### src/rtl/exec_unit.sv
// Execute/write-back stage: runs ADD/SUB/ADDI/SW from a 16x8 register file through IDLE/DECODE/EXEC/WB.
// Latency: handshake at edge N, register write or store retired by edge N+3; one instruction per 4 cycles.
// Backpressure: instr_ready only in IDLE; instructions presented in other states are ignored, never buffered.
module exec_unit #(
    parameter int DW       = 8,
    parameter int RF_DEPTH = 16,
    parameter int IW       = 16
) (
    input  logic          clk,
    input  logic          rst,
    input  logic [IW-1:0] instr,
    input  logic          instr_valid,
    output logic          instr_ready,
    output logic          pc_inc,
    output logic          mem_we,
    output logic [DW-1:0] mem_addr,
    output logic [DW-1:0] mem_wdata,
    output logic [DW-1:0] out,
    output logic          illegal,
    input  logic [3:0]    dbg_addr,
    output logic [DW-1:0] dbg_data
);

    localparam logic [3:0] OP_NOP  = 4'b0000;
    localparam logic [3:0] OP_ADD  = 4'b0010;
    localparam logic [3:0] OP_SUB  = 4'b0011;
    localparam logic [3:0] OP_ADDI = 4'b0100;
    localparam logic [3:0] OP_SW   = 4'b0101;

    typedef enum logic [1:0] {
        S_IDLE,
        S_DECODE,
        S_EXEC,
        S_WB
    } state_t;

    state_t state, state_nxt;

    logic [RF_DEPTH-1:0][DW-1:0] rf;
    logic [IW-1:0] instr_q;
    logic [3:0]    op_q;
    logic [3:0]    a_q;
    logic [DW-1:0] opa_q;
    logic [DW-1:0] opb_q;
    logic [DW-1:0] imm_q;
    logic [DW-1:0] res_q;
    logic          is_alu;
    logic          is_legal;

    assign is_alu   = (op_q == OP_ADD) || (op_q == OP_SUB) || (op_q == OP_ADDI);
    assign is_legal = is_alu || (op_q == OP_SW) || (op_q == OP_NOP);
    assign dbg_data = rf[dbg_addr];

    always_ff @(posedge clk or negedge rst) begin
        if (!rst) begin
            state <= S_IDLE;
        end else begin
            state <= state_nxt;
        end
    end

    always_comb begin
        state_nxt   = state;
        instr_ready = 1'b0;
        pc_inc      = 1'b0;
        mem_we      = 1'b0;
        illegal     = 1'b0;
        case (state)
            S_IDLE: begin
                instr_ready = 1'b1;
                if (instr_valid) begin
                    state_nxt = S_DECODE;
                end
            end
            S_DECODE: state_nxt = S_EXEC;
            S_EXEC:   state_nxt = S_WB;
            S_WB: begin
                pc_inc    = 1'b1;
                mem_we    = (op_q == OP_SW);
                illegal   = !is_legal;
                state_nxt = S_IDLE;
            end
            default:  state_nxt = S_IDLE;
        endcase
    end

    // Operands are captured in DECODE, so rd == rs sees the same pre-instruction value twice.
    always_ff @(posedge clk or negedge rst) begin
        if (!rst) begin
            rf        <= '0;
            instr_q   <= '0;
            op_q      <= '0;
            a_q       <= '0;
            opa_q     <= '0;
            opb_q     <= '0;
            imm_q     <= '0;
            res_q     <= '0;
            mem_addr  <= '0;
            mem_wdata <= '0;
            out       <= '0;
        end else begin
            case (state)
                S_IDLE: begin
                    if (instr_valid) begin
                        instr_q <= instr;
                    end
                end
                S_DECODE: begin
                    op_q  <= instr_q[15:12];
                    a_q   <= instr_q[11:8];
                    opa_q <= rf[instr_q[11:8]];
                    opb_q <= rf[instr_q[7:4]];
                    imm_q <= {{(DW-4){instr_q[3]}}, instr_q[3:0]};
                end
                S_EXEC: begin
                    case (op_q)
                        OP_ADD:  res_q <= opa_q + opb_q;
                        OP_SUB:  res_q <= opa_q - opb_q;
                        OP_ADDI: res_q <= opa_q + imm_q;
                        OP_SW: begin
                            mem_addr  <= opb_q + imm_q;
                            mem_wdata <= opa_q;
                        end
                        default: ;
                    endcase
                end
                S_WB: begin
                    if (is_alu) begin
                        rf[a_q] <= res_q;
                        out     <= res_q;
                    end else if (op_q == OP_SW) begin
                        out <= mem_addr;
                    end
                end
                default: ;
            endcase
        end
    end

endmodule

### config.mk
export PLATFORM = ihp-sg13g2
export DESIGN_NAME = exec_unit
export DESIGN_NICKNAME = d
export VERILOG_FILES = /design/src/rtl/exec_unit.sv
export SDC_FILE = /design/constraint.sdc
export NUM_CORES = 1
export LEC_CHECK = 0
export BUFFER_PORTS_ARGS = -buffer_cell sg13g2_buf_2
export CELL_PAD_IN_SITES_DETAIL_PLACEMENT = 1
export CELL_PAD_IN_SITES_GLOBAL_PLACEMENT = 1
export CORE_MARGIN = 20
export CORE_UTILIZATION = 45
export DETAILED_ROUTE_END_ITERATION = 10
export PLACE_DENSITY = 0.71
export SLEW_MARGIN = 20
export SYNTH_ARGS = -nofsm -noshare
export SYNTH_HDL_FRONTEND = slang
export SYNTH_SLANG_ARGS = --single-unit
### constraint.sdc
create_clock -name clk -period 1.48 [get_ports clk]
set_input_delay 0.074 -clock clk [delete_from_list [all_inputs] [get_ports clk]]
set_output_delay 0.074 -clock clk [all_outputs]
set_load 0.01 [all_outputs]
### ihp-sg13g2_excerpts/config.mk
# Excerpt of ihp-sg13g2/config.mk
# The design's config.mk overrides what is set with ?=.
export DONT_USE_CELLS += \
sg13g2_lgcp_1 \
sg13g2_sighold \
sg13g2_slgcp_1 \
sg13g2_dfrbp_2
export CORE_MARGIN ?= 17.5
export PLACE_DENSITY ?= 0.65
export MIN_ROUTING_LAYER    ?= Metal2
export MAX_ROUTING_LAYER    ?= Metal5
### ihp-sg13g2_excerpts/tech.lef
# Excerpt of ihp-sg13g2/lef/sg13g2_tech.lef
LAYER Metal2
  TYPE ROUTING ;
  DIRECTION VERTICAL ;
  PITCH 0.48 ;
  WIDTH 0.20 ;
END Metal2
LAYER Metal3
  TYPE ROUTING ;
  DIRECTION HORIZONTAL ;
  PITCH 0.42 ;
  WIDTH 0.20 ;
END Metal3
LAYER Metal4
  TYPE ROUTING ;
  DIRECTION VERTICAL ;
  PITCH 0.48 ;
  WIDTH 0.20 ;
END Metal4
LAYER Metal5
  TYPE ROUTING ;
  DIRECTION HORIZONTAL ;
  PITCH 0.42 ;
  WIDTH 0.20 ;
END Metal5
# Excerpt of ihp-sg13g2/lef/sg13g2_stdcell.lef
SITE CoreSite
  CLASS CORE ;
  SIZE 0.48 BY 3.78 ;
END CoreSite
### ihp-sg13g2_excerpts/setRC.tcl
# Excerpt of ihp-sg13g2/setRC.tcl
# Resistance in kohm and capacitance in pF, per um of wire. Final timing uses extracted values instead.
set_layer_rc -layer Metal2 -resistance 2.53519E-03 -capacitance 1.69121E-04
set_layer_rc -layer Metal3 -resistance 1.54329E-03 -capacitance 1.82832E-04
set_layer_rc -layer Metal4 -resistance 6.31424E-04 -capacitance 1.66454E-04
set_layer_rc -layer Metal5 -resistance 6.84051E-04 -capacitance 8.57431E-05
set_wire_rc -signal -resistance 2.07259E-03 -capacitance 1.73072E-04
set_wire_rc -clock -resistance 2.48603E-03 -capacitance 1.44812E-04
### ihp-sg13g2_excerpts/cells.lib
/* Parts of the Liberty data used for synthesis and timing (excerpt, values as in the source).
   Cells: for some kinds of gate, the type with the most total area after synthesis (run 1). Some
   cells of the worst setup path after layout (run 1) are included. Some of that path's arcs have
   their delay table, with only the index points near the path's slews and loads. Further tables are
   examples, with their first few index points only. Everything else is left out. */
/* ihp-sg13g2/lib/sg13g2_stdcell_typ_1p20V_25C.lib */
library (sg13g2_stdcell_typ_1p20V_25C) {
  delay_model : table_lookup;
  capacitive_load_unit (1,pf);
  leakage_power_unit : "1pW";
  time_unit : "1ns";
  voltage_unit : "1V";
  nom_temperature : 25;
  nom_voltage : 1.2;
  operating_conditions (sg13g2_stdcell_typ_1p20V_25C) {
    process : 1;
    temperature : 25;
    voltage : 1.2;
  }
  power_lut_template (POWER_7x7ds1) {
    variable_1 : input_transition_time;
    variable_2 : total_output_net_capacitance;
  }
  lu_table_template (TIMING_DELAY_7x7ds1) {
    variable_1 : input_net_transition;
    variable_2 : total_output_net_capacitance;
  }
  power_lut_template (passive_POWER_7x1ds1) {
    variable_1 : input_transition_time;
  }
  cell (sg13g2_a21oi_2) {
    area : 14.5152;
    pin (Y) {
      direction : "output";
      function : "!((A1*A2)+B1)";
      max_capacitance : 0.6;
      timing () {
        related_pin : "A1";
        timing_sense : negative_unate;
        timing_type : combinational;
        cell_fall (TIMING_DELAY_7x7ds1) {
          index_1 ("0.0186, 0.0966");
          index_2 ("0.001, 0.0468, 0.078");
          values ( \
            "0.0360945, 0.133629, 0.197825", \
            "0.0637239, 0.17566, 0.240317" \
          );
        }
      }
    }
    pin (A1) {
      direction : "input";
      capacitance : 0.00581304;
      rise_capacitance : 0.00575811;
      fall_capacitance : 0.00586796;
    }
    pin (A2) {
      direction : "input";
      capacitance : 0.00608028;
      rise_capacitance : 0.00617136;
      fall_capacitance : 0.0059892;
    }
    pin (B1) {
      direction : "input";
      capacitance : 0.00564011;
      rise_capacitance : 0.00578165;
      fall_capacitance : 0.00549856;
    }
  }
  cell (sg13g2_buf_1) {
    area : 7.2576;
    cell_leakage_power : 110.317;
    pin (X) {
      direction : "output";
      function : "A";
      max_capacitance : 0.3;
      timing () {
        related_pin : "A";
        timing_sense : positive_unate;
        timing_type : combinational;
        cell_rise (TIMING_DELAY_7x7ds1) {
          index_1 ("0.174, 0.3294, 0.6408");
          index_2 ("0.001, 0.0234");
          values ( \
            "0.103788, 0.170779", \
            "0.132908, 0.202704", \
            "0.172056, 0.249008" \
          );
        }
      }
    }
    pin (A) {
      direction : "input";
      capacitance : 0.00226339;
      rise_capacitance : 0.00229273;
      fall_capacitance : 0.00223405;
    }
  }
  cell (sg13g2_dfrbpq_1) {
    area : 48.9888;
    cell_leakage_power : 510.516;
    pin (Q) {
      direction : "output";
      function : "IQ";
      max_capacitance : 0.3;
    }
    pin (CLK) {
      direction : "input";
      capacitance : 0.00276968;
      rise_capacitance : 0.00296935;
      fall_capacitance : 0.00253673;
      internal_power () {
        rise_power (passive_POWER_7x1ds1) {
          index_1 ("0.0186, 0.0966, 0.174");
          values ( \
            "0.0110468, 0.0106605, 0.0106869" \
          );
        }
      }
    }
    pin (D) {
      direction : "input";
      capacitance : 0.00141962;
      rise_capacitance : 0.00140953;
      fall_capacitance : 0.00142972;
    }
    pin (RESET_B) {
      direction : "input";
      capacitance : 0.00508666;
      rise_capacitance : 0.00509659;
      fall_capacitance : 0.00507838;
    }
    ff (IQ,IQN) {
      clear : "RESET_B'";
      clocked_on : "CLK";
      next_state : "D";
    }
  }
  cell (sg13g2_mux4_1) {
    area : 38.1024;
    cell_leakage_power : 464.975;
    pin (X) {
      direction : "output";
      function : "(A0*(!S0*!S1))+(A1*(S0*!S1))+(A2*(!S0*S1))+(A3*(S0*S1))";
      max_capacitance : 0.3;
      internal_power () {
        related_pin : "S1";
        rise_power (POWER_7x7ds1) {
          index_1 ("0.0186, 0.0966");
          index_2 ("0.001, 0.0234");
          values ( \
            "0.00743647, 0.00773567", \
            "0.00772987, 0.00809227" \
          );
        }
      }
    }
    pin (A0) {
      direction : "input";
      capacitance : 0.0027824;
      rise_capacitance : 0.00282588;
      fall_capacitance : 0.00273892;
    }
    pin (A1) {
      direction : "input";
      capacitance : 0.00275974;
      rise_capacitance : 0.00280055;
      fall_capacitance : 0.00271894;
    }
    pin (A2) {
      direction : "input";
      capacitance : 0.00278105;
      rise_capacitance : 0.0028228;
      fall_capacitance : 0.0027393;
    }
    pin (A3) {
      direction : "input";
      capacitance : 0.00284281;
      rise_capacitance : 0.00288339;
      fall_capacitance : 0.00280222;
    }
    pin (S0) {
      direction : "input";
      capacitance : 0.00824878;
      rise_capacitance : 0.00983066;
      fall_capacitance : 0.0066669;
    }
    pin (S1) {
      direction : "input";
      capacitance : 0.00501805;
      rise_capacitance : 0.0050733;
      fall_capacitance : 0.0049628;
    }
  }
  cell (sg13g2_nand2_1) {
    area : 7.2576;
    cell_leakage_power : 81.2456;
    pin (Y) {
      direction : "output";
      function : "!(A*B)";
      max_capacitance : 0.3;
    }
    pin (A) {
      direction : "input";
      capacitance : 0.00288593;
      rise_capacitance : 0.00292764;
      fall_capacitance : 0.00284422;
    }
    pin (B) {
      direction : "input";
      capacitance : 0.00297812;
      rise_capacitance : 0.00309603;
      fall_capacitance : 0.0028602;
    }
  }
  cell (sg13g2_nor2b_2) {
    area : 12.7008;
    pin (Y) {
      direction : "output";
      function : "!(A+!B_N)";
      max_capacitance : 0.6;
      timing () {
        related_pin : "B_N";
        timing_sense : positive_unate;
        timing_type : combinational;
        cell_rise (TIMING_DELAY_7x7ds1) {
          index_1 ("0.0186, 0.0966");
          index_2 ("0.001, 0.0468, 0.078");
          values ( \
            "0.0785573, 0.213982, 0.30378", \
            "0.116584, 0.252127, 0.34221" \
          );
        }
      }
    }
    pin (A) {
      direction : "input";
      capacitance : 0.00567165;
      rise_capacitance : 0.00582798;
      fall_capacitance : 0.00551533;
    }
    pin (B_N) {
      direction : "input";
      capacitance : 0.00268047;
      rise_capacitance : 0.00272502;
      fall_capacitance : 0.00263592;
    }
  }
  cell (sg13g2_o21ai_1) {
    area : 9.072;
    cell_leakage_power : 126.64;
    pin (Y) {
      direction : "output";
      function : "!((A1+A2)*B1)";
      max_capacitance : 0.3;
      timing () {
        related_pin : "A2";
        timing_sense : negative_unate;
        timing_type : combinational;
        cell_rise (TIMING_DELAY_7x7ds1) {
          index_1 ("0.0186, 0.0966, 0.174");
          index_2 ("0.001, 0.0234");
          values ( \
            "0.0584838, 0.216364", \
            "0.0878974, 0.251992", \
            "0.108542, 0.286795" \
          );
        }
      }
    }
    pin (A1) {
      direction : "input";
      capacitance : 0.00337155;
      rise_capacitance : 0.00346418;
      fall_capacitance : 0.00327892;
    }
    pin (A2) {
      direction : "input";
      capacitance : 0.0033406;
      rise_capacitance : 0.00352754;
      fall_capacitance : 0.00315366;
    }
    pin (B1) {
      direction : "input";
      capacitance : 0.00320963;
      rise_capacitance : 0.00329962;
      fall_capacitance : 0.00311964;
    }
  }
}
Yosys cells after proc, flatten, opt, wreduce, memory -nomap -nowiden
Cells that the tools add are included.

storage, ports and cells
  register bits = 206
  output and inout port bits = 36
  word-level logic and storage cells = 77

operators by class
  $add $sub $neg = 4
  $lt $le $gt $ge = 5
  equal/unequal tests = 8
  muxes and demuxes = 18
  reduce and logical (&&, ||, !) cells = 15

operators by type and width
  cell                                                                    number
  128-bit bitwise mux                                                     1
  8-bit binary-select mux with 4-bit select                               3
  8-bit two-way mux                                                       6
  8-bit demux with 4-bit select                                           1
  8-bit adder                                                             3
  8-bit one-hot mux with 3 select lines                                   1
  4-bit by 5-bit < comparator with 1-bit output (second input constant)   4
  2-bit AND reduction                                                     5
  4-bit by 2-bit == test with 1-bit output (second input constant)        2
  4-bit by 3-bit == test with 1-bit output (second input constant)        2
  2-bit one-hot mux with 4 select lines                                   1
  8-bit subtractor                                                        1
  2-bit == test (second input constant)                                   2
  4-bit by 1-bit >= comparator with 1-bit output (second input constant)  1
  4-bit logical NOT                                                       1
  1-bit logical OR                                                        4
  1-bit two-way mux                                                       4
  3-bit nonzero test                                                      1
  2-bit by 1-bit == test with 1-bit output (second input constant)        1
  2-bit logical NOT                                                       1
  2-bit two-way mux                                                       1
  2-bit inequality test (second input constant)                           1
  2-bit nonzero test                                                      1
  1-bit logical AND                                                       1
  1-bit logical NOT                                                       1

Logic depth before layout (Yosys ltp)
Gate-level depths: netlist (run 1).

  depth after elaboration = 7
  depth in mapped cells = 13
  gate-level depth less buffers = 9

Worst setup path after synthesis (run 1)
No wires, ideal clock.

  kind = reg2reg
  from = register op_q[2]
  to = register res_q[7]
  setup time = 132 ps
  arrival = 1503 ps
  setup slack = -155 ps
  cell stages (with the launch flop) = 13
  cell sequence = dfrbpq_1 -> buf_8 -> nor2b_2 -> buf_8 -> a21oi_1 -> a221oi_1 -> buf_8 -> a21oi_1 -> o21ai_1 -> a221oi_1 -> nor4_2 -> a21o_1 -> nand4_1

between the ends
  word-level cells in the longest chain between the ends = 3
  elaborated cells on any way between the ends = 6

RTL lines
  element                                                                                               RTL line  RTL
  start, declared                                                                                       41        logic [3:0] op_q;
  start signal, assigned                                                                                109       op_q <= instr_q[15:12];
  4-bit by 2-bit == test with 1-bit output or 4-bit by 3-bit == test with 1-bit output (tied branches)  116       case (op_q)
  3-bit nonzero test (no line)                                                                          n/a
  2-bit AND reduction (no line)                                                                         n/a
  end signal, assigned                                                                                  117       OP_ADD: res_q <= opa_q + opb_q;
  end signal, assigned                                                                                  118       OP_SUB: res_q <= opa_q - opb_q;
  end signal, assigned                                                                                  119       OP_ADDI: res_q <= opa_q + imm_q;
  end, declared                                                                                         46        logic [DW-1:0] res_q;

Parallel ways exist; a longest one is shown, timed or not.
A chain may end at the register's enable or synchronous reset.

Worst setup path in the final report (run 1)
  from = register op_q[2]
  to = register res_q[5]

The elaborated chain is that of the path after synthesis.

Cells and area after synthesis (run 1), for the excerpt's cell types
instances and area
  cell type         number  area (um^2)
  dfrbpq_1          206     10091.7
  mux4_1            120     4572.3
  buf_1             92      667.7
  o21ai_1           40      362.9
  nand2_1           44      319.3
  nor2b_2           3       38.1
  other types (29)  357     5218.2
  all cells         862     21270.2

Worst setup path after layout (run 1), arc by arc
Extracted parasitics: loads include the wires, and delays are computed at the effective capacitance, not at the whole load.

launch
  kind = reg2reg
  launch clock arrival = 0.3047 ns

arcs
  cell type  arc       transitions   wire delay to the input (ns)  input transition (ns)  fanout  load capacitance (pF)  cell delay (ns)
  dfrbpq_2   CLK -> Q  rise -> rise  0.0000                        0.0265                 3       0.0138                 0.1912
  nor2b_2    B_N -> Y  rise -> rise  0.0002                        0.0413                 7       0.0392                 0.2021
  buf_1      A -> X    rise -> rise  0.0004                        0.1755                 1       0.0096                 0.1297
  a21oi_2    A1 -> Y   rise -> fall  0.0001                        0.0517                 1       0.0044                 0.0556
  a221oi_1   B2 -> Y   fall -> rise  0.0000                        0.0527                 1       0.0054                 0.1598
  buf_2      A -> X    rise -> rise  0.0000                        0.1355                 4       0.0204                 0.1360
  o21ai_1    A2 -> Y   rise -> fall  0.0003                        0.0548                 1       0.0063                 0.0737
  o21ai_1    A1 -> Y   fall -> rise  0.0001                        0.0745                 3       0.0159                 0.1934
  buf_1      A -> X    rise -> rise  0.0001                        0.1871                 1       0.0069                 0.1240
  a21o_1     A1 -> X   rise -> rise  0.0001                        0.0426                 2       0.0121                 0.1267
  o21ai_1    A2 -> Y   rise -> fall  0.0002                        0.0632                 1       0.0111                 0.0980
  xnor2_1    B -> Y    fall -> fall  0.0002                        0.0828                 1       0.0121                 0.1445
  o21ai_1    A2 -> Y   fall -> rise  0.0003                        0.0930                 1       0.0061                 0.1235

end of the path
  arrival = 2.0651 ns
  required time = 1.6429 ns
  setup slack = -0.4222 ns

==> results of run 1 <==
==> per-layer routing <==
layer | share of wire | vias to the layer above | GRT usage
Metal1 | - | 3986 | -
Metal3 | 0.43 | 209 | 0.146
Metal2 | 0.53 | 3989 | 0.246
Metal4 | 0.033 | 0 | 0.00428
Metal5 | 0 | - | 0
==> registers in the layout, summed over array words and instances (netlist names), 4 cells and up <==
register / cells
op_q: 4
res_q: 8
mem_wdata: 8
instr_q: 16
imm_q: 4
mem_addr: 8
rf: 128
out: 8
opa_q: 8
opb_q: 8
a_q: 4
==> cell families after synthesis <==
family / synth area share
xor+xnor: 0.0150
simple gates: 0.0604
flops: 0.474
mux: 0.373
buf+inv: 0.0458
compound gates: 0.0316
==> where the power goes <==
group	total (µW)	internal, µW	switching (µW)
combinational	6750	4120	2630
sequential	9340	8730	603
clock	4600	2980	1620
==> metrics by stage <==
stage	hold WS [ns]	setup slack [ns]
global route	0.0390	-0.509
global placement	0.259	-0.150
detailed placement	0.258	-0.331
CTS	0.0458	-0.250
floorplan	0.171	-0.115
finish	0.0454	-0.422
==> timing repair <==
action / CTS / global route
endpoints found under the setup margin: 145 / 148
resized for setup: 52 / 30
endpoints found under the hold margin: 17 / 0
setup buffers: 10 / 8
cloned: 0 / 0
pin swaps: 24 / 17
hold buffers: 17 / 0
==> final cells by class <==
cell class	instances	area (µm²)	area share
inverters	11	59.9	0.00237
clock inverters	1	7.26	0.000288
repair buffers	307	3290	0.131
clock buffers	33	1390	0.0550
multi-input cells	540	10400	0.411
flip-flops and latches	206	10100	0.400
==> cell usage in the layout, fill, tap and decap left out, types with 3 or more instances in the layout <==
cell	netlist	routed
nand2_2	0	7
dfrbpq_1	206	200
buf_1	92	135
nand2b_1	10	9
mux2_1	185	185
mux4_1	120	120
inv_1	11	11
nor2_1	24	17
or2_1	7	5
buf_4	1	25
nand2_1	44	37
xnor2_1	20	20
a21o_1	3	3
buf_16	1	30
and3_1	5	4
nand4_1	4	4
nor3_2	1	6
nor2b_2	3	4
dfrbpq_2	0	6
buf_2	5	99
nor3_1	11	6
a221oi_1	6	6
nor2_2	1	8
dlygate4sd3_1	0	17
nand3_1	8	8
a21oi_1	19	10
nor2b_1	4	3
a21oi_2	0	9
nor4_2	1	3
o21ai_1	40	40
buf_8	6	34
and2_1	9	7
==> worst paths after layout <==
| kind | from | end | slack (ns) |
|---|---|---|---|
| worst min-delay path | rst | rf[40] | 0.05 |
| max in group asynchronous | rst | res_q[5] | 0.88 |
| worst max register to register | op_q[2] | res_q[5] | -0.42 |
| worst min register to register | mem_wdata[4] | mem_wdata[4] | 0.28 |
| min in group clk | mem_wdata[4] | mem_wdata[4] | 0.28 |
| worst max-delay path | op_q[2] | res_q[5] | -0.42 |
==> reports/metrics.yaml, run 1 <==
wire_per_inst_um: 44.3
clock-sinks: 206
hold_path_class: "input pin to async pin"
final_max_slew_viol_count: 0
drv_fanout: 0
path_cells: "nor2b_2 > buf_1 > a21oi_2 > a221oi_1 > buf_2 > o21ai_1 > o21ai_1 > buf_1 > a21o_1 > o21ai_1 > xnor2_1 > o21ai_1"
synth_top_area_frac: 0.474
place_inst: 1030
drc: 0
rsz0062_at_grt: "yes"
die_area_um2: 66300
ant_nets: 0
setup_viol: 133
drt-metal2-wl_mm: 26.0
yosys-top-cells-area: "dfrbpq_1, mux4_1, mux2_1, buf_1, o21ai_1"
syn_nets: 885
die_h_um: 257
routed_wl_mm: 48.6
routabilityCongestion: 0.503
grt_usage: 0.0962
yosys.area.top_type: "dfrbpq_1"
setup_ws_ns: -0.422
violations: "setup timing"
wl_metal3_mm: 21.1
cts_tree: "done"
synth.avg_cell_area_um2: 24.7
synth_ff_type: "dfrbpq_1"
clk_pin_slew_ns: 0.03
period_minus_slack_ns: 1.90
grt_max_degree: 9
critPathMaxFanout: 7
fin_nets: 1120
fmax_ghz: 0.526
ys_seq_elements: 206
outcome: "complete, but fails checks"
ys_seq_area_frac: 0.474
dp_hpwl_mm: 36.2
hold_violations: 0
cts_buffers: 31
path_common_cell: "o21ai_1"
tap_cells: 0
yosys_warnings: 1
tightest_slew_ns: 0.360
skew_ns: 0.0118
power_uw: 20700
clk_latency_ns: 0.31
root_buffer: "buf_8"
fillers: 2608
fin_cells: 1098
syn_to_final_growth_pct: 18.6
worstSetupStartpointType: "register"
antenna_cells: 0
syn_inst: 862
power.density_nw_per_um2: 820
die_w_um: 257
start_util: 0.463
crit_type: "register to register"
vias_per_cell: 7.45
yosysUniqueCellTypes: 35
overflow: 0
grt_pass1_vias: 8769
reg2reg_depth: 12
drt_iter0_drc: 593
drive_above_1_share: 0.217
final_core_util: 0.549
crit_required_ns: 1.64
dpl_cell_area_um2: 23000
period_share: 1.29
ir_drop_uv: 19800
yosysMostFrequentCell: "dfrbpq_1"
clock_path_buffers: 3
leakagePower_uw: 1.39
syn_area_um2: 21300
dr.pass1.iters: 5
critPathArrivalTime_ns: 2.07
setup_tns_ns: -15.35
htreeDepth: 2
drv_cap: 0
slowest_delay_ns: 0.20
port_buffers: 58
maxSlewHeadroom: 0.856
rows: 56
grt_pass1_wl_mm: 71.9
crit_family: "compound AO/OA/AOI/OAI gates"
num_io_pins: 59
core_um2: 45900
slowest_stage: "nor2b_2"
num_vias: 8184
wl_metal4_mm: 1.62
antenna_found_initial: 0
fin_area_um2: 25200
crit_cells: 12
critPathBufInv: 3
crit_path_end_kind: "register"
synth_common_cells: "dfrbpq_1, mux2_1, mux4_1"
(Power assumes the default switching activity.)
==> run 2: changes to the inputs <==
- SKIP_CTS_REPAIR_TIMING: not set -> 1
==> reports/metrics.yaml, run 2 (synthesis gave the netlist of run 1 again) <==
die_h_um: 257  # unchanged
routabilityCongestion: 0.503  # unchanged
wire_per_inst_um: 44.2  # -0.12%
crit_type: "register to register"
port_buffers: 58  # unchanged
timing.rr.end: "res_q[5]"
critPathMaxFanout: 7  # unchanged
worstSetupStartpointType: "register"
final_max_slew_viol_count: 0  # unchanged
core_um2: 45900  # unchanged
path_common_cell: "o21ai_1"
power.density_nw_per_um2: 820  # about the same
num_vias: 8297  # +1.4%
ir_drop_uv: 16400  # -17%
dr.pass1.iters: 5  # unchanged
largestRegisters: "rf x128, instr_q x16"
period_share: 1.26  # -0.0287
routed_wl_mm: 48.4  # -0.39%
drc: 0  # unchanged
crit_required_ns: 1.64  # about the same
cts_buffers: 31  # unchanged
start_util: 0.463  # unchanged
num_io_pins: 59  # unchanged
hold_violations: 0  # unchanged
die_w_um: 257  # unchanged
drv_cap: 0  # unchanged
slowest_delay_ns: 0.21  # about the same
htreeDepth: 2  # unchanged
vias_per_cell: 7.58  # +1.7%
antenna_cells: 0  # unchanged
root_buffer: "buf_8"
setup_ws_ns: -0.380  # +0.0425 ns
slowest_stage: "nor2b_2"
rr_startpoint: "op_q[2]"
rows: 56  # unchanged
drv_fanout: 0  # unchanged
path_cells: "nor2b_2 > and2_1 > a221oi_1 > buf_2 > buf_1 > o21ai_1 > buf_1 > a21oi_2 > a21o_1 > o21ai_1 > xnor2_1 > o21ai_1"
cts_tree: "done"
dp_slack_ns: -0.331  # unchanged
violations: "setup timing"
fillers: 2613  # +0.19%
tightest_slew_ns: 0.346  # -0.0138 ns
fin_area_um2: 25100  # -0.54%
largest_register: "rf"
die_area_um2: 66300  # unchanged
syn_to_final_growth_pct: 18.0
grt_usage: 0.0943  # -0.00185
leakagePower_uw: 1.40  # +0.43%
dpl_cell_area_um2: 23000  # unchanged
overflow: 0  # unchanged
dp_hpwl_mm: 36.2  # unchanged
ant_nets: 0  # unchanged
rsz0062_at_grt: "yes"
maxSlewHeadroom: 0.862  # +0.00550
clock-sinks: 206  # unchanged
antenna_found_initial: 0  # unchanged
critPathBufInv: 3  # unchanged
clk_pin_slew_ns: 0.03  # about the same
ff2ff_setup_slack_ns: -0.38  # +0.04 ns
final_common_cell: "dfrbpq_1"
skew_ns: 0.0156  # +0.00382 ns
grt_pass1_wl_mm: 70.6  # -1.8%
grt_max_degree: 9  # unchanged
period_minus_slack_ns: 1.86  # -0.0425 ns
reg2reg_depth: 12  # unchanged
crit_family: "compound AO/OA/AOI/OAI gates"
grt_pass1_vias: 8647  # -1.4%
hold_path_class: "input pin to async pin"
final_cell_mix: "dfrbpq_1, mux2_1, buf_1"
clk_latency_ns: 0.31  # about the same
clock_path_buffers: 3  # unchanged
setup_viol: 133  # unchanged
outcome: "complete, but fails checks"
drt_iter0_drc: 537  # -9.4%
fmax_ghz: 0.538  # +2.3%
critPathArrivalTime_ns: 2.02  # -0.05 ns
drive_above_1_share: 0.205  # -0.0113
fin_nets: 1117  # -0.27%
power_uw: 20600  # -0.49%
tap_cells: 0  # unchanged
largest_reg_flops: 128  # unchanged
crit_path_end_kind: "register"
hold-worst-slack_ns: 0.0431  # -0.00228 ns
==> run 2: cell types whose count changed in the layout (fill, tap and decap cells not counted), moves of 2 or more <==
| cell | delta |
|---|---|
| nor2_2 | -2 |
| buf_1 | +4 |
| buf_4 | -2 |
| buf_8 | -2 |
| a21oi_1 | +4 |
| nor2_1 | +2 |
| nand2b_2 | +2 |
| a21oi_2 | -4 |
| buf_2 | -2 |
| nand2b_1 | -2 |
==> run 2: worst reg2reg max path: cells and delay by family, from the launching register on <==
family | cells | stage delay, ns
XOR/XNOR | 1 | 0.12
AND/OR/NAND/NOR | 2 | 0.36
flip-flops | 1 | 0.20
buffers and inverters | 3 | 0.32
AO/OA/AOI/OAI | 6 | 0.72
==> run 2: per-layer routing <==
metal	wire length [µm]	global-route usage
Metal2	25400	0.239
Metal3	21000	0.145
Metal4	1980	0.00395
Metal5	42	0
==> run 2: worst max path at each step <==
stage / start / to / slack, ns / depth (start not counted)
floorplan: op_q[2] / res_q[6] / -0.12 / 13
global route: op_q[2] / res_q[5] / -0.48 / 12
global placement: op_q[2] / res_q[6] / -0.15 / 10
finish: op_q[2] / res_q[5] / -0.38 / 12
CTS: op_q[2] / res_q[7] / -0.36 / 10
detailed placement: op_q[2] / res_q[7] / -0.33 / 10
==> run 2: through the flow <==
| stage | std cells | TNS (ns) | utilization |
|---|---|---|---|
| 2_1_floorplan | 862 | -0.244 | - |
| 3_3_place_gp | 1030 | -2.09 | 0.501 |
| 3_5_place_dp | 1030 | -10.36 | 0.501 |
| 4_1_cts | 1064 | -14.00 | 0.531 |
| 5_1_grt | 1095 | -26.02 | 0.546 |
| 6_report | 1095 | -13.07 | 0.546 |
==> run 2: layout make-up <==
class / instances / area (µm²) / area share
clock buffers: 33 / 1390 / 0.0553
clock inverters: 1 / 7.26 / 0.000289
flip-flops and latches: 206 / 10100 / 0.403
repair buffers: 304 / 3180 / 0.127
inverters: 11 / 59.9 / 0.00239
multi-input cells: 540 / 10400 / 0.413
==> run 2: where the power goes <==
part	switching [µW]	internal [µW]
Sequential	610	8730
Combinational	2580	4050
Clock	1640	2980
Total	4830	15800
==> run 3: changes to the inputs <==
- PLACE_DENSITY: 0.71 -> 0.84
==> reports/metrics.yaml, run 3 (synthesis gave the netlist of run 1 again) <==
slowest_stage: "a221oi_1"
p_comb_frac: 0.324  # +0.002
critPathMaxFanout: 4  # -3
skew_ns: 0.0109  # -0.00472 ns
cts_tree: "done"
p_int_uw: 15800  # +0.15%
tap_cells: 0  # unchanged
die_area_um2: 66300  # unchanged
violations: "setup timing"
power.density_nw_per_um2: 825  # +0.53%
critPathArrivalTime_ns: 2.03  # about the same
antenna_found_initial: 0  # unchanged
final_cell_mix: "dfrbpq_1, mux2_1, buf_1"
grt_pass1_vias: 8653  # +0.069%
drt_iter0_drc: 549  # +2.2%
start_util: 0.463  # unchanged
ant_nets: 0  # unchanged
drv_fanout: 0  # unchanged
grt_max_degree: 9  # unchanged
num_io_pins: 59  # unchanged
dp_hpwl_mm: 33.8  # -6.6%
fmax_ghz: 0.537  # about the same
dp_slack_ns: -0.303  # +0.0282 ns
drv_cap: 0  # unchanged
crit_type: "register to register"
wire_per_inst_um: 44.7  # +0.95%
antenna_cells: 0  # unchanged
grt_usage: 0.0925  # -0.00176
final_common_cell: "dfrbpq_1"
largestRegisters: "rf x128, instr_q x16"
hold_path_class: "input pin to async pin"
p_seq_frac: 0.452  # -0.002
clock_power_share: 0.225  # about the same
die_h_um: 257  # unchanged
crit_required_ns: 1.65  # about the same
rows: 56  # unchanged
crit_path_end_kind: "register"
largest_reg_flops: 128  # unchanged
period_share: 1.26  # about the same
clk_pin_slew_ns: 0.03  # about the same
rsz0062_at_grt: "yes"
drc: 0  # unchanged
port_buffers: 58  # unchanged
core_um2: 45900  # unchanged
die_w_um: 257  # unchanged
drive_above_1_share: 0.194  # -0.0118
dr.pass1.iters: 4  # -1
p_switching_uw: 4910  # +1.8%
clock-sinks: 206  # unchanged
ff2ff_setup_slack_ns: -0.38  # about the same
leakagePower_uw: 1.39  # -0.36%
clock_path_buffers: 3  # unchanged
cts_buffers: 31  # unchanged
slowest_delay_ns: 0.26  # +0.05 ns
power_uw: 20700  # +0.54%
clk_latency_ns: 0.31  # about the same
routed_wl_mm: 49.8  # +2.8%
largest_register: "rf"
ir_drop_uv: 20100  # +23%
routabilityCongestion: 0.481  # -4.5%
path_cells: "nor2b_2 > buf_2 > a22oi_1 > a221oi_1 > buf_1 > nor2b_1 > a221oi_1 > nor4_2 > xnor2_1 > o21ai_1"
period_minus_slack_ns: 1.86  # +0.000847 ns
tightest_slew_ns: 0.376  # +0.0296 ns
num_vias: 8606  # +3.7%
overflow: 0  # unchanged
setup_viol: 71  # -47%
syn_to_final_growth_pct: 18.0  # about the same
switching_share: 0.237  # +0.00298
worstSetupStartpointType: "register"
hold_violations: 0  # unchanged
grt_pass1_wl_mm: 69.7  # -1.3%
setup_ws_ns: -0.381  # -0.000847 ns
maxSlewHeadroom: 0.850  # -0.0118
root_buffer: "buf_8"
outcome: "complete, but fails checks"
fin_nets: 1137  # +1.8%
vias_per_cell: 7.72  # +1.9%
final_max_slew_viol_count: 0  # unchanged
htreeDepth: 2  # unchanged
path_common_cell: "a221oi_1"
==> run 3: cell types whose count changed in the layout (fill, tap and decap cells not counted), moves of 2 or more <==
| cell | change |
|---|---|
| buf_1 | +33 |
| buf_4 | -13 |
| buf_2 | +2 |
| nor3_2 | -2 |
| nor2_1 | -4 |
| nor2_2 | +4 |
| nor3_1 | +2 |
==> run 3: metal layers <==
metal   share of wire  routed length (µm)  GRT usage
Metal2           0.54               26600      0.235
Metal3           0.43               21400      0.144
Metal4          0.034                1680    0.00158
Metal5        0.00078                  39          0
==> run 3: critical path, delay by kind of cell (launching register included) <==
| kind | cells | cell delay, ns |
|---|---|---|
| and+or+nand+nor | 3 | 0.49 |
| AOI/OAI and AO/OA | 4 | 0.60 |
| DFF | 1 | 0.21 |
| xor gates and xnor gates | 1 | 0.12 |
| buffers and inverters | 2 | 0.28 |
==> run 3: layout make-up <==
class	instances	area, µm²
clock buffers	33	1390
clock inverters	1	7.26
fillers	2618	20800
inverters	11	61.7
multi-input cells	540	10400
flip-flops and latches	206	10100
repair buffers	324	3180
==> run 3: power groups by stage <==
stage	combinational, µW	clock (µW)	sequential, µW
after floorplan	5140	0	9020
after global placement	6190	0	9340
after detailed placement	6310	0	9370
after CTS	6380	4640	9310
after global routing	6980	4860	9430
final	6700	4650	9340
==> run 3: path summary, 6_finish.rpt <==
check                           depth (start not counted)           end    startpoint
max in group asynchronous                               4       rf[127]           rst
min in group clk                                        2  mem_wdata[3]  mem_wdata[3]
worst min-delay path                                    2        rf[85]           rst
worst max-delay path                                   10      res_q[6]       op_q[1]
worst min register to register                          2  mem_wdata[3]  mem_wdata[3]
worst max register to register                         10      res_q[6]       op_q[1]
==> run 3: through the flow <==
step / util / hold slack (ns) / std cells / instance area [µm²] / TNS (ns)
after floorplan: - / 0.171 / 862 / 21300 / -0.244
after detailed placement: 0.500 / 0.268 / 1046 / 23000 / -5.13
after CTS: 0.530 / -0.0583 / 1080 / 24400 / -9.82
after global placement: 0.500 / 0.264 / 1046 / 23000 / -2.57
after global routing: 0.546 / 0.214 / 1115 / 25100 / -13.07
final: 0.546 / 0.203 / 1115 / 25100 / -3.69
